File: src/rtl/residual_ctrl.sv
// Sequencer for the 8-wide residual datapath: walks 1..MAX_BLK 8x8 sub-blocks row by row.
// Latency: 3 cycles from a rd_addr to its matching out_valid/out_row/out_last tag.
// Backpressure: waits on dst_ready before issuing; once issuing, every row is pushed unconditionally.
module residual_ctrl #(
  parameter int ROWS    = 8,
  parameter int MAX_BLK = 4,
  parameter int ADDRW   = 5
) (
  input  logic             clock,
  input  logic             reset,
  input  logic             start,
  input  logic [2:0]       blk_count,
  input  logic             dst_ready,
  output logic             rd_en,
  output logic [ADDRW-1:0] rd_addr,
  output logic             res_enable,
  output logic             out_valid,
  output logic [ADDRW-1:0] out_row,
  output logic             out_last,
  output logic             busy,
  output logic             done
);

  // One extra bit so the compare against total never wraps.
  localparam int AW1 = ADDRW + 1;
  localparam logic [AW1-1:0] ROWS_W = AW1'(ROWS);
  localparam logic [AW1-1:0] MAXB_W = AW1'(MAX_BLK);

  typedef enum logic [2:0] {IDLE, WAIT_DST, ISSUE, DRAIN, DONE} state_t;

  state_t           state, state_nxt;
  logic [AW1-1:0]   total;
  logic [AW1-1:0]   cnt;
  logic [1:0]       drain_cnt;
  logic [AW1-1:0]   blk_ext;
  logic [AW1-1:0]   req_total;
  logic             last_issue;

  // Pipeline tag stages mirroring the read buffer and the residual stage's registers.
  logic             v2;
  logic [ADDRW-1:0] a1, a2;
  logic             l1, l2;

  // Clamp the requested block count and convert it to a row total.
  always_comb begin
    blk_ext = AW1'(blk_count);
    if (blk_ext > MAXB_W) blk_ext = MAXB_W;
    req_total = blk_ext * ROWS_W;
  end

  assign last_issue = (cnt == total - AW1'(1));

  // State register plus request total, row counter and drain counter.
  always_ff @(posedge clock or posedge reset) begin
    if (reset) begin
      state     <= IDLE;
      total     <= '0;
      cnt       <= '0;
      drain_cnt <= '0;
    end else begin
      state <= state_nxt;
      if (state == IDLE && start) total <= req_total;
      // Counter returns to 0 after the last row so rd_addr idles at 0.
      if (state == ISSUE) cnt <= last_issue ? '0 : cnt + AW1'(1);
      if (state == DRAIN) drain_cnt <= drain_cnt + 2'd1;
      else                drain_cnt <= '0;
    end
  end

  // Next-state logic.
  always_comb begin
    state_nxt = state;
    case (state)
      IDLE: begin
        if (start) begin
          if (blk_count == 3'd0) state_nxt = DONE;
          else if (dst_ready)    state_nxt = ISSUE;
          else                   state_nxt = WAIT_DST;
        end
      end
      WAIT_DST: if (dst_ready) state_nxt = ISSUE;
      ISSUE:    if (last_issue) state_nxt = DRAIN;
      DRAIN:    if (drain_cnt == 2'd2) state_nxt = DONE;
      DONE:     state_nxt = IDLE;
      default:  state_nxt = IDLE;
    endcase
  end

  assign rd_en   = (state == ISSUE);
  assign rd_addr = cnt[ADDRW-1:0];
  assign busy    = (state != IDLE);
  assign done    = (state == DONE);

  // Delay the read address, its qualifier and the last-row flag by three cycles.
  always_ff @(posedge clock or posedge reset) begin
    if (reset) begin
      res_enable <= 1'b0;
      a1         <= '0;
      l1         <= 1'b0;
      v2         <= 1'b0;
      a2         <= '0;
      l2         <= 1'b0;
      out_valid  <= 1'b0;
      out_row    <= '0;
      out_last   <= 1'b0;
    end else begin
      res_enable <= rd_en;
      a1         <= rd_addr;
      l1         <= rd_en & last_issue;
      v2         <= res_enable;
      a2         <= a1;
      l2         <= l1;
      out_valid  <= v2;
      out_last   <= v2 & l2;
      // Row index only advances with a valid row; otherwise it holds.
      if (v2) out_row <= a2;
    end
  end

endmodule

File: config.mk
export PLATFORM = ihp-sg13g2
export DESIGN_NAME = residual_ctrl
export DESIGN_NICKNAME = d
export VERILOG_FILES = /design/src/rtl/residual_ctrl.sv
export SDC_FILE = /design/constraint.sdc
export NUM_CORES = 1
export LEC_CHECK = 0
export ABC_AREA = 1
export BUFFER_PORTS_ARGS = -buffer_cell sg13g2_buf_4
export CORE_UTILIZATION = 50
export DETAILED_ROUTE_END_ITERATION = 10
export PLACE_DENSITY = 0.82
export SETUP_SLACK_MARGIN = 0.2
export SYNTH_ARGS = -nofsm -noshare
export SYNTH_HDL_FRONTEND = slang
export SYNTH_SLANG_ARGS = --single-unit
File: constraint.sdc
create_clock -name clock -period 1.5 [get_ports clock]
set_clock_uncertainty 0.05 [all_clocks]
set_input_delay 0.3 -clock clock [delete_from_list [all_inputs] [get_ports clock]]
set_output_delay 0.3 -clock clock [all_outputs]
set_load 0.005 [all_outputs]
# --- Word-level counts from Yosys, hierarchy flattened ---
# Index checks and enable logic that the tools add are counted.
word_totals:
  reg_bits: 35
  output_inout_bits: 16
  word_cells: 44
op_classes:
  add_sub_neg: 3
  n_lt_le_gt_ge: 1
  eq_ne: 10
  mux: 10
  n_bitwise: 2
  n_reduce_logical: 5
ops:
  columns: ["cell", "count"]
  rows:
  - ["2-to-1 mux 3 bit", 6]
  - ["one-hot mux 3 bit (4 select lines)", 1]
  - ["adder 6 x 1 -> 6 bit (second input constant)", 1]
  - ["equality test 3 x 2 -> 1 bit (second input constant)", 2]
  - ["equality test 6 bit", 1]
  - ["zero test 3 bit", 2]
  - ["2-to-1 mux 6 bit", 1]
  - ["subtractor 6 x 1 -> 6 bit (second input constant)", 1]
  - ["2-to-1 mux 2 bit", 2]
  - ["inequality test 2 x 1 -> 1 bit (second input constant)", 2]
  - ["inequality test 2 bit (second input constant)", 2]
  - ["AND reduction 4 bit", 1]
  - ["equality test 3 x 1 -> 1 bit (second input constant)", 1]
  - ["equality test 3 bit (second input constant)", 1]
  - ["> comparator 3 bit (second input constant)", 1]
  - ["nonzero test 3 bit", 1]
  - ["adder 2 x 1 -> 2 bit (second input constant)", 1]
  - ["bitwise AND 1 bit", 2]
  - ["equality test 2 bit (second input constant)", 1]
  - ["logical AND 1 bit", 1]

# --- Logic depth before layout (Yosys ltp) ---
# Gate-level depths: netlist of run 1.
depth:
  word_depth: 4
  mapped_depth: 8
  ltp_nobuf: 8

# --- Least setup slack after synthesis of run 1 ---
# OpenSTA, ideal clock, no wires.
synth_timing:
  path_kind: "register to register"
  startpoint: "register state[1]"
  endpoint: "register cnt[5]"
  t_arrival_ps: 748
  required_time_ps: 1331
  setup_slack_ps: 582
  path_stages_with_launch: 7
  n_path_buf: 0
  path_cell_list: "dfrbpq_1 > inv_4 > nor3_2 > nand2_2 > nor2_2 > xnor2_1 > nor2_1"
synth_between:
  elab_chain_cells: 1
synth_rtl:
  columns: ["element", "line", "text"]
  rows:
  - ["from (decl)", "31", "state_t state, state_nxt;"]
  - ["from (signal assigned)", "61", "state <= state_nxt;"]
  - ["equality test 3 x 2 -> 1 bit", null, null]
  - ["named net rd_en", "14", "output logic rd_en,"]
  - ["to (signal assigned)", "64", "if (state == ISSUE) cnt <= last_issue ? '0 : cnt + AW1'(1);"]
  - ["to (decl)", "33", "logic [AW1-1:0] cnt;"]
# The timed path passes the listed nets, and every way through them passes these cells.
# A chain may end at the register's enable or synchronous reset.

# --- Worst setup path in the final report of run 1 ---
layout_timing:
  startpoint: "register state[0]"
  endpoint: "output busy"
layout_between:
  elab_chain_cells: 1
layout_rtl:
  columns: ["element", "line", "text"]
  rows:
  - ["nonzero test 3 bit", "91", "assign busy = (state != IDLE);"]
  - ["to (decl)", "20", "output logic busy,"]
# Every way passes these cells.

==> results of run 1 <==
logic make-up (layout without fill, tap and decap cells):
family                    Yosys count  count (layout)  synth area share [%]
and+or+nand+nor                    42              42                  14.6
muxes                               5               5                  3.61
DFF                                35              35                  68.2
buffers and inverters              21              58                  5.19
AOI/OAI and AO/OA                  10              10                  3.75
xor gates and xnor gates            8               8                  4.62
per-layer routing:
metal / global-route usage [%] / vias up / wire (um)
Metal3: 7.38 / 25 / 1470
Metal4: 0.175 / 2 / 114
Metal5: 0 / - / 11
Metal2: 12.5 / 388 / 1830
Metal1: - / 485 / -
worst reg2reg max path, delay by kind of cell (launching register included):
| kind | cells | stage delay (ns) |
|---|---|---|
| XOR/XNOR | 1 | 0.10 |
| flip-flops | 1 | 0.24 |
| buffers and inverters | 2 | 0.25 |
| AND/OR/NAND/NOR | 4 | 0.33 |
state kept, by name, indices dropped and copies added (netlist names):
register	count
a1	5
state	3
out_valid	1
l1	1
out_last	1
a2	5
total	3
l2	1
cnt	6
v2	1
drain_cnt	2
res_enable	1
out_row	5
report_power, final:
| part | switching (mW) | internal (mW) |
|---|---|---|
| clock | 0.205 | 0.229 |
| combinational | 0.331 | 0.442 |
| sequential | 0.183 | 1.84 |
repair_timing:
action	4_1_cts	5_1_grt
resized for setup	0	1
hold buffers	0	0
setup endpoints to repair	0	1
through the flow:
stage	total power, mW	cell area, um2	utilization, %	hold WS [ns]
final	3.23	3010	62.6	0.145
after floorplan	2.46	2510	-	0.134
after global routing	3.43	3010	62.6	0.147
after global placement	2.76	2840	59.2	0.134
after CTS	3.25	3000	62.5	0.145
after detailed placement	2.82	2840	59.2	0.134
layout by cell type (no fill, tap or decap):
cell type and instances:
a21o_1 1, a21oi_1 5, and3_1 1, buf_1 7, buf_4 31, dfrbpq_1 35, inv_1 19, inv_4 1
mux2_1 5, nand2_1 8, nand2_2 1, nand3_1 9, nor2_1 9, nor2_2 3, nor2b_1 4, nor3_1 5
nor3_2 2, o21ai_1 4, xnor2_1 7, xor2_1 1
worst max-delay path by stage:
stage,slack (ns),start,end,cells past startpoint
2_1_floorplan,0.33,reset,a1[0]$_DFF_PP0_,1
3_3_place_gp,0.52,state[1]$_DFFE_PP0P_,cnt[4]$_DFFE_PP0P_,7
3_5_place_dp,0.46,state[1]$_DFFE_PP0P_,cnt[4]$_DFFE_PP0P_,7
4_1_cts,0.28,state[0]$_DFFE_PP0P_,busy,3
5_1_grt,0.27,state[0]$_DFFE_PP0P_,busy,3
6_report,0.36,state[0]$_DFFE_PP0P_,busy,3
cell type report:
cell class,count,area [um2]
inverters,15,87.1
clock buffers,9,131
clock inverters,5,27.2
fillers,257,1790
multi-input cells,65,677
flip-flops and latches,35,1710
repair buffers,29,370
==> metrics.txt, run 1 <==
endpoints failing hold 0; Final Net Count 162; initial drt markers 73; main area contributors after synthesis dfrbpq_1 (68%), xnor2_1 (4.0%), mux2_1 (3.6%), nand3_1 (3.2%), inv_1 (3.0%); worst IR drop on VDD 5.62 mV; height of the die 106 um; cell class contributing the biggest share of worst-path delay flip-flops; sequential area share after synthesis 68.2%; endpoint type of the worst setup path primary output; total number of tap cells 0; Clk Tree Root Cell buf_4; Synthesized Nets 128; number of warning messages in the yosys log 1; Crit Path Category reg -> out; worst setup slack for register-to-register paths 0.42 ns; cell area after synthesis 2510 um2; arrival time at the worst endpoint 0.79 ns; global-route congestion overflow total 0; Max Fclk 876 MHz; Starting Density 52.4%; maximum number of pins on one net before global-route repair 9; Remaining DRCs 0; number of H-tree levels 3; normalized max-slew margin 91.7%; x dimension of the die 106 um; diode insertion count for antenna repair 0; Final Setup Violations 0; total vias in the final route 900; total negative slack for setup checks 0 ns; post-route worst setup slack 0.358 ns; pins over their fanout limit 0; Pleak 127 nW; Total Wirelength 3420 um; number of cell rows 18; CP Cell Sequence nor3_2 > inv_1 > buf_4; worst reg2reg endpoint cnt[5]$_DFFE_PP0P_; GP Congestion 0.489; placed wire-length estimate 2600 um; area of the die 11200 um2; Primary FF master, synth dfrbpq_1; largest fanout on the critical path 5; worst skew pair latency 0.21 ns; share of the cycle needed by the critical path after routing 76.1%; time the worst path needs with I/O delays and setup 1.14 ns; synthesized instance count 121; Netlist cell types 19; unrepaired setup endpoints after global routing false; wire length of the first global-routing pass 5630 um; total routing usage reported by global routing 4.86%; top cell type's share of synthesized area 68.2%; startpoint types register; fraction of layout cells with a size suffix above 1 24.1%; per-cell routed wire length 21.7 um; TritonCTS clock tree built; count of max-cap constraint violations 0; worst-case setup slack after placement 0.460 ns; ports placed on the boundary 23; Critical Path Slowest Stage Cell dfrbpq_1; Crit Reg-Reg Startpoint state[1]$_DFFE_PP0P_; post-route antenna net violation count 0; Hold Path Class reg -> reg; worst reg2reg path depth 7; Layout Area Growth over Synthesis 19.6%; endpoint with the worst hold slack a2[2]$_DFF_PP0_; cell count after placement 144; worst min-delay path startpoint a1[2]$_DFF_PP0_; total power divided by cell area 1070 nW/um2; Buffers on Ports 22; Final Non-Filler Cells 158; mean instance size in the synthesized netlist 20.8 um2; data required time of the worst path 1.15 ns; most repeated cell in the gate-level netlist after synthesis dfrbpq_1; number of storage elements in the synthesis netlist 35; TritonCTS sink count 35; number of setup buffers added after CTS 0; total count of max-transition violations in the final report 0; post-CTS clock slew at the launch and capture registers of the worst setup and hold paths 0.04 ns; status complete, no violations; delay of the slowest cell on the worst path 0.23 ns; actual transition at the worst max-transition pin 0.209 ns; core area 4800 um2; mean number of vias per cell 5.70; DRT Pass-1 Iters 4; worst hold path cell count 0; antenna violations before repair 0; cell types with the highest counts after synthesis dfrbpq_1 (35), inv_1 (14), nand3_1 (9), nor2_1 (9), nand2_1 (8); number of CTS-inserted buffers 9; via count of the first global-routing pass 931; Bufs and invs on worst path 2; biggest area consumer among synthesized cells dfrbpq_1; number of buffers on the longest clock path 2
No activity file was read; power rests on OpenSTA's default activity.
==> run 2, diff against run 1 <==
--- a/config.mk
+++ b/config.mk
@@ -5,11 +5,11 @@
 export SDC_FILE = /design/constraint.sdc
 export NUM_CORES = 1
 export LEC_CHECK = 0
-export ABC_AREA = 1
+export ABC_AREA = 0
 export BUFFER_PORTS_ARGS = -buffer_cell sg13g2_buf_4
-export CORE_UTILIZATION = 50
+export CORE_UTILIZATION = 49
 export DETAILED_ROUTE_END_ITERATION = 10
-export PLACE_DENSITY = 0.82
+export PLACE_DENSITY = 0.84
 export SETUP_SLACK_MARGIN = 0.2
 export SYNTH_ARGS = -nofsm -noshare
 export SYNTH_HDL_FRONTEND = slang
==> constraint.sdc (replaced) <==
create_clock -name clock -period 0.96 [get_ports clock]
set_clock_uncertainty 0.05 [all_clocks]
set_input_delay 0.192 -clock clock [delete_from_list [all_inputs] [get_ports clock]]
set_output_delay 0.192 -clock clock [all_outputs]
set_load 0.005 [all_outputs]
==> metrics.txt, run 2 <==
status complete, but fails checks; violations in the final reports negative setup slack; proportion of power drawn by combinational gates 28.7% (+4.7 points); sequential area share after synthesis 66.1% (-2.0 points); initial drt markers 55 (-25%); endpoint with the worst hold slack total[3]$_DFFE_PP0P_; placed wire-length estimate 2840 um (+9.2%); main area contributors after synthesis dfrbpq_1 (66%), mux2_1 (3.5%), nand2b_1 (3.1%), o21ai_1 (3.1%), xnor2_1 (2.2%); worst reg2reg path depth 6 (-1); uppermost routed layer Metal4; worst min-delay path startpoint blk_count[0]; Crit Path Category reg -> out; Total Wirelength 4690 um (+37%); Starting Density 52.6% (+0.19 points); cell count after placement 150 (+4.2%); most flop-heavy register cnt; CP Cell Sequence nor2_2 > and2_1 > buf_4; cell types with the highest counts after synthesis dfrbpq_1 (35), nand2b_1 (9), o21ai_1 (9), nor2_1 (7); pins over their fanout limit 0 (unchanged); internal power consumption 4.06 mW (+62%); arrival time at the worst endpoint 0.74 ns (-0.05 ns); Primary FF master, synth dfrbpq_1; Clk Tree Root Cell buf_4; total power divided by cell area 1380 nW/um2 (+29%); Max Fclk 1020 MHz; Final Setup Violations 3 (+3); most common cell after layout, fill and taps aside buf_1; antenna violations before repair 0 (unchanged); biggest area consumer among synthesized cells dfrbpq_1; worst-case setup slack after placement 0.0185 ns (-0.442 ns); net switching component of the power 1.07 mW (+48%); Hold Path Class in -> reg; Area after DPL 2990 um2 (+5.2%); number of H-tree levels 3 (unchanged); diode insertion count for antenna repair 0 (unchanged); part of the total power dissipated in sequential elements 57.4% (-5.2 points); fraction of layout cells with a size suffix above 1 38.2% (+14 points); total number of tap cells 0 (unchanged); Critical Path Slowest Stage Cell dfrbpq_2; final design instance area without fill 3700 um2 (+23%); largest fanout on the critical path 5 (unchanged); endpoint type of the worst setup path primary output; normalized max-slew margin 91.1% (-0.60 points); DRT Pass-1 Iters 4 (unchanged); max reg flops 6 (unchanged); wire length of the first global-routing pass 6700 um (+19%); total routing usage reported by global routing 5.49% (+0.63 points); mean instance size in the synthesized netlist 21.4 um2 (+3.1%); global-route congestion overflow total 0 (unchanged); Buffers on Ports 22 (unchanged); Synthesized Nets 128 (unchanged); worst setup slack for register-to-register paths -0.02 ns (-0.44 ns); Pleak 113 nW (-11%); fraction of power spent switching nets 20.8% (-1.5 points); number of storage elements in the synthesis netlist 35 (unchanged); Netlist cell types 26 (+7); time the worst path needs with I/O delays and setup 0.980 ns; commonest cells after routing, fill and taps aside buf_1 (31), buf_4 (22), buf_8 (20); delay of the slowest cell on the worst path 0.23 ns (about the same); cell area after synthesis 2590 um2 (+3.1%); Metal4 Wirelength 107 um (-6.1%); Final Net Count 202 (+25%); Crit Reg-Reg Startpoint state[1]$_DFFE_PP0P_; per-cell routed wire length 23.6 um (+8.9%); number of cell rows 18 (unchanged); startpoint types register; height of the die 108 um (+1.7%); Layout Area Growth over Synthesis 42.8%; total vias in the final route 1150 (+28%); top cell type's share of synthesized area 66.1% (-2.0 points); data required time of the worst path 0.72 ns (-0.43 ns); via count of the first global-routing pass 1070 (+15%); Final Non-Filler Cells 199 (+26%); x dimension of the die 108 um (+1.7%); routed length on Metal3 1800 um (+23%); maximum number of pins on one net before global-route repair 9 (unchanged); TritonCTS clock tree built; number of buffers on the longest clock path 2 (unchanged); synthesized instance count 121 (unchanged); hold-fix buffers at CTS 0 (unchanged); core area 4930 um2 (+2.7%); mean number of vias per cell 5.78 (+1.5%); count of max-cap constraint violations 0 (unchanged); number of CTS-inserted buffers 9 (unchanged); cell class contributing the biggest share of worst-path delay flip-flops; area of the die 11600 um2 (+3.5%); share of the cycle needed by the critical path after routing 102%; endpoints failing hold 0 (unchanged); startpoint of the most critical setup path state[1]$_DFFE_PP0P_; worst skew pair latency 0.22 ns (about the same); worst hold path cell count 3 (+3); post-route antenna net violation count 0 (unchanged); GP Congestion 0.490 (+0.14%); actual transition at the worst max-transition pin 0.224 ns (+0.0151 ns); Bufs and invs on worst path 1 (-1); worst reg2reg endpoint state[0]$_DFFE_PP0P_; number of warning messages in the yosys log 1 (unchanged); wl on Metal2 2780 um (+52%); most repeated cell in the gate-level netlist after synthesis dfrbpq_1; proportion of power drawn by the clock network 13.9% (+0.4 points); post-route worst setup slack -0.0200 ns (-0.378 ns); TritonCTS sink count 35 (unchanged); unrepaired setup endpoints after global routing true; worst IR drop on VDD 13.4 mV (+140%); Remaining DRCs 0 (unchanged); ports placed on the boundary 23 (unchanged); total count of max-transition violations in the final report 0 (unchanged); post-CTS clock slew at the launch and capture registers of the worst setup and hold paths 0.04 ns (about the same)
==> run 2: cell count changes in the layout (fill, tap and decap cells not counted), sizes merged, moves of 4 or more <==
cell    previous run  this run
and2               0         6
nand2b             0         9
nand2              9         5
nor3               7         2
o21ai              4         9
nand3              9         4
nor2              12         7
buf               38        79
inv               20        11
==> run 2: layer usage <==
metal / track usage (%) / vias up
Metal5: 0 / -
Metal4: 0 / 0
Metal3: 7.72 / 40
Metal2: 15.2 / 519
Metal1: - / 591
==> run 2: per-stage QoR <==
stage	setup TNS [ns]	util [%]	power (mW)	hold slack, ns
6_report	-0.0522	75.1	5.12	0.104
5_1_grt	-0.353	75.1	5.36	0.0941
4_1_cts	0	69.8	4.86	0.0973
3_5_place_dp	0	60.6	3.82	0.136
3_3_place_gp	0	60.6	3.77	0.134
2_1_floorplan	0	-	3.37	0.134
==> run 2: worst max path at each step <==
stage / endpoint / slack [ns] / cells after the start
floorplan: cnt[3]$_DFFE_PP0P_ / 0.1 / 4
global placement: cnt[3]$_DFFE_PP0P_ / 0.06 / 4
detailed placement: state[0]$_DFFE_PP0P_ / 0.02 / 4
CTS: rd_en / 0.02 / 3
global route: state[0]$_DFFE_PP0P_ / -0.07 / 4
finish: done / -0.02 / 3
==> run 2: power by group through the flow <==
stage	clock network (mW)	logic, mW	registers (mW)
after global placement	0	0.893	2.88
after floorplan	0	0.485	2.89
after global routing	0.794	1.58	2.98
after detailed placement	0	0.913	2.91
after CTS	0.713	1.24	2.91
final	0.712	1.47	2.94
==> run 2: kinds of logic (layout without fill, tap and decap cells) <==
logic type | Yosys count | count (layout) | synth area share [%]
AO/OA/AOI/OAI | 19 | 19 | 7.56
AND/OR/NAND/NOR | 43 | 43 | 15.7
multiplexers | 6 | 6 | 4.27
buffers and inverters | 12 | 90 | 3.01
flip-flops | 35 | 35 | 66.1
XOR/XNOR | 6 | 6 | 3.36
==> run 2: worst min-delay path: cells and delay by family <==
kind / cells / cell delay, ns
buffers and inverters: 1 / 0.06
AND/OR/NAND/NOR: 1 / 0.03
AO/OA/AOI/OAI: 1 / 0.05
==> run 2: repair_timing <==
item                                    in CTS  in global routing
resized for setup                           23                 27
setup buffers                               21                 13
endpoints found under the setup margin      23                 30
pin swaps                                   11                 19
==> run 2: cell type report <==
class | instances | area, um2
Sequential cell | 35 | 1750
Timing Repair Buffer | 69 | 933
Clock inverter | 5 | 27.2
Fill cell | 196 | 1230
Multi-Input combinational cell | 74 | 816
Inverter | 6 | 39.9
Clock buffer | 10 | 138
==> run 3, diff against run 2 <==
--- a/config.mk
+++ b/config.mk
@@ -7,9 +7,11 @@
 export LEC_CHECK = 0
 export ABC_AREA = 0
 export BUFFER_PORTS_ARGS = -buffer_cell sg13g2_buf_4
-export CORE_UTILIZATION = 49
+export CELL_PAD_IN_SITES_DETAIL_PLACEMENT = 1
+export CELL_PAD_IN_SITES_GLOBAL_PLACEMENT = 1
+export CORE_UTILIZATION = 41
 export DETAILED_ROUTE_END_ITERATION = 10
-export PLACE_DENSITY = 0.84
+export PLACE_DENSITY = 0.8
 export SETUP_SLACK_MARGIN = 0.2
 export SYNTH_ARGS = -nofsm -noshare
 export SYNTH_HDL_FRONTEND = slang
==> metrics.txt, run 3 (synthesis gave the netlist of run 2 again) <==
status complete, but fails checks; violations in the final reports negative setup slack; normalized max-slew margin 90.2% (-0.83 points); CP Cell Sequence nand2b_2 > o21ai_1 > a221oi_1 > buf_2 > a221oi_1; per-cell routed wire length 26.9 um (+14%); total number of tap cells 0 (unchanged); x dimension of the die 115 um (+6.3%); number of H-tree levels 3 (unchanged); time the worst path needs with I/O delays and setup 1.09 ns (+0.109 ns); GP Congestion 0.472 (-3.6%); arrival time at the worst endpoint 1.11 ns (+0.37 ns); Clk Tree Root Cell buf_4; worst setup slack for register-to-register paths -0.13 ns (-0.11 ns); actual transition at the worst max-transition pin 0.245 ns (+0.0207 ns); cell class contributing the biggest share of worst-path delay compound AO/OA/AOI/OAI gates; Max Fclk 918 MHz (-10%); commonest cells after routing, fill and taps aside buf_1 (39), buf_8 (26), dfrbpq_2 (19); initial drt markers 102 (+85%); height of the die 115 um (+6.3%); worst hold slack across all endpoints 0.113 ns (+0.00894 ns); worst reg2reg endpoint state[0]$_DFFE_PP0P_; Buffers on Ports 22 (unchanged); overall power of the completed layout 5.40 mW (+5.5%); worst min-delay path startpoint start; TritonCTS sink count 35 (unchanged); diode insertion count for antenna repair 0 (unchanged); placed wire-length estimate 3100 um (+9.1%); endpoints failing hold 0 (unchanged); core area 5990 um2 (+21%); count of max-cap constraint violations 0 (unchanged); worst IR drop on VDD 6.52 mV (-51%); worst hold path cell count 3 (unchanged); DRT Pass-1 Iters 4 (unchanged); total vias in the final route 1181 (+2.7%); mean number of vias per cell 5.60 (-3.1%); unrepaired setup endpoints after global routing true; post-CTS clock slew at the launch and capture registers of the worst setup and hold paths 0.04 ns (about the same); wire length of the first global-routing pass 8110 um (+21%); Final Setup Violations 11 (+8); Final Non-Filler Cells 211 (+6.0%); TritonCTS clock tree built; via count of the first global-routing pass 1210 (+13%); Layout Area Growth over Synthesis 49.1%; share of the cycle needed by the critical path after routing 113% (+11 points); number of CTS-inserted buffers 9 (unchanged); Hold Path Class in -> reg; most frequent CP cell a221oi_1; Total Wirelength 5670 um (+21%); endpoint type of the worst setup path register; Remaining DRCs 0 (unchanged); most common cell after layout, fill and taps aside buf_1; fraction of layout cells with a size suffix above 1 39.8% (+1.6 points); worst reg2reg path depth 5 (-1); hold-fix buffers at CTS 0 (unchanged); Starting Density 43.3% (-9.3 points); global-route congestion overflow total 0 (unchanged); number of buffers on the longest clock path 2 (unchanged); antenna violations before repair 0 (unchanged); Final Net Count 213 (+5.4%); endpoint with the worst hold slack state[2]$_DFFE_PP0P_; max reg flops 6 (unchanged); Post-Route Utilization 64.5% (-11 points); total power divided by cell area 1400 nW/um2 (+1.0%); Bufs and invs on worst path 1 (unchanged); Crit Reg-Reg Startpoint cnt[3]$_DFFE_PP0P_; post-route worst setup slack -0.129 ns (-0.109 ns); Critical Path Slowest Stage Cell dfrbpq_2; worst skew pair latency 0.22 ns (about the same); data required time of the worst path 0.98 ns (+0.26 ns); largest fanout on the critical path 6 (+1); total count of max-transition violations in the final report 0 (unchanged); Crit Path Category reg -> reg; number of cell rows 20 (+2); total routing usage reported by global routing 5.84% (+0.35 points); post-route antenna net violation count 0 (unchanged); startpoint types register; Pleak 147 nW (+30%); most flop-heavy register cnt; maximum number of pins on one net before global-route repair 9 (unchanged); filler cell count in the final layout 355 (+81%); ports placed on the boundary 23 (unchanged); area of the die 13100 um2 (+13%); cell count after placement 152 (+1.3%); delay of the slowest cell on the worst path 0.22 ns (about the same); pins over their fanout limit 0 (unchanged)
-- run 3: cell types whose count changed in the layout (fill, tap and decap cells not counted), sizes merged --
cell | previous run | this run
buf | 79 | 91
-- run 3: what timing repair did --
action	CTS	global route
setup buffers	28	15
setup endpoints to repair	23	32
endpoints found under the hold margin	0	0
pin swaps	18	12
gates resized for setup	29	29
-- run 3: metal layers --
metal	GRT usage (%)	wire, um
Metal2	16.0	3390
Metal3	8.30	2160
Metal4	0	128
Metal5	0	0
-- run 3: worst max-delay path by stage --
stage,depth (start not counted),to,start,slack (ns)
final,5,state[0]$_DFFE_PP0P_,cnt[3]$_DFFE_PP0P_,-0.13
after global routing,5,state[0]$_DFFE_PP0P_,cnt[3]$_DFFE_PP0P_,-0.18
after CTS,3,rd_en,state[0]$_DFFE_PP0P_,-0.003
after detailed placement,4,state[0]$_DFFE_PP0P_,total[5]$_DFFE_PP0P_,-0.04
after global placement,4,cnt[3]$_DFFE_PP0P_,total[5]$_DFFE_PP0P_,0.06
after floorplan,4,cnt[3]$_DFFE_PP0P_,cnt[3]$_DFFE_PP0P_,0.1
-- run 3: stage by stage --
step	TNS, ns	cell area, um2	setup WS [ns]
final	-0.479	3860	-0.129
after global routing	-1.30	3860	-0.180
after CTS	-0.00289	3600	-0.00289
after detailed placement	-0.0701	3030	-0.0385
after global placement	0	3030	0.0572
after floorplan	0	2620	0.0952
-- run 3: power by group --
group | internal [mW] | switching [mW]
Combinational | 1.12 | 0.610
Sequential | 2.71 | 0.233
Clock | 0.382 | 0.346
-- run 3: area by class of cell --
type                    instances  area [um2]  share of cell area [%]
repair buffers                 80        1070                    27.8
clock buffers                  11         145                    3.76
multi-input cells              74         833                    21.5
inverters                       6        36.3                   0.939
flip-flops and latches         35        1750                    45.3
clock inverters                 5        27.2                   0.704
-- run 3: worst reg2reg max path: stages (launching register included) --
cell,delay (ns)
dfrbpq_2,0.22
nand2b_2,0.13
o21ai_1,0.14
a221oi_1,0.11
buf_2,0.11
a221oi_1,0.18
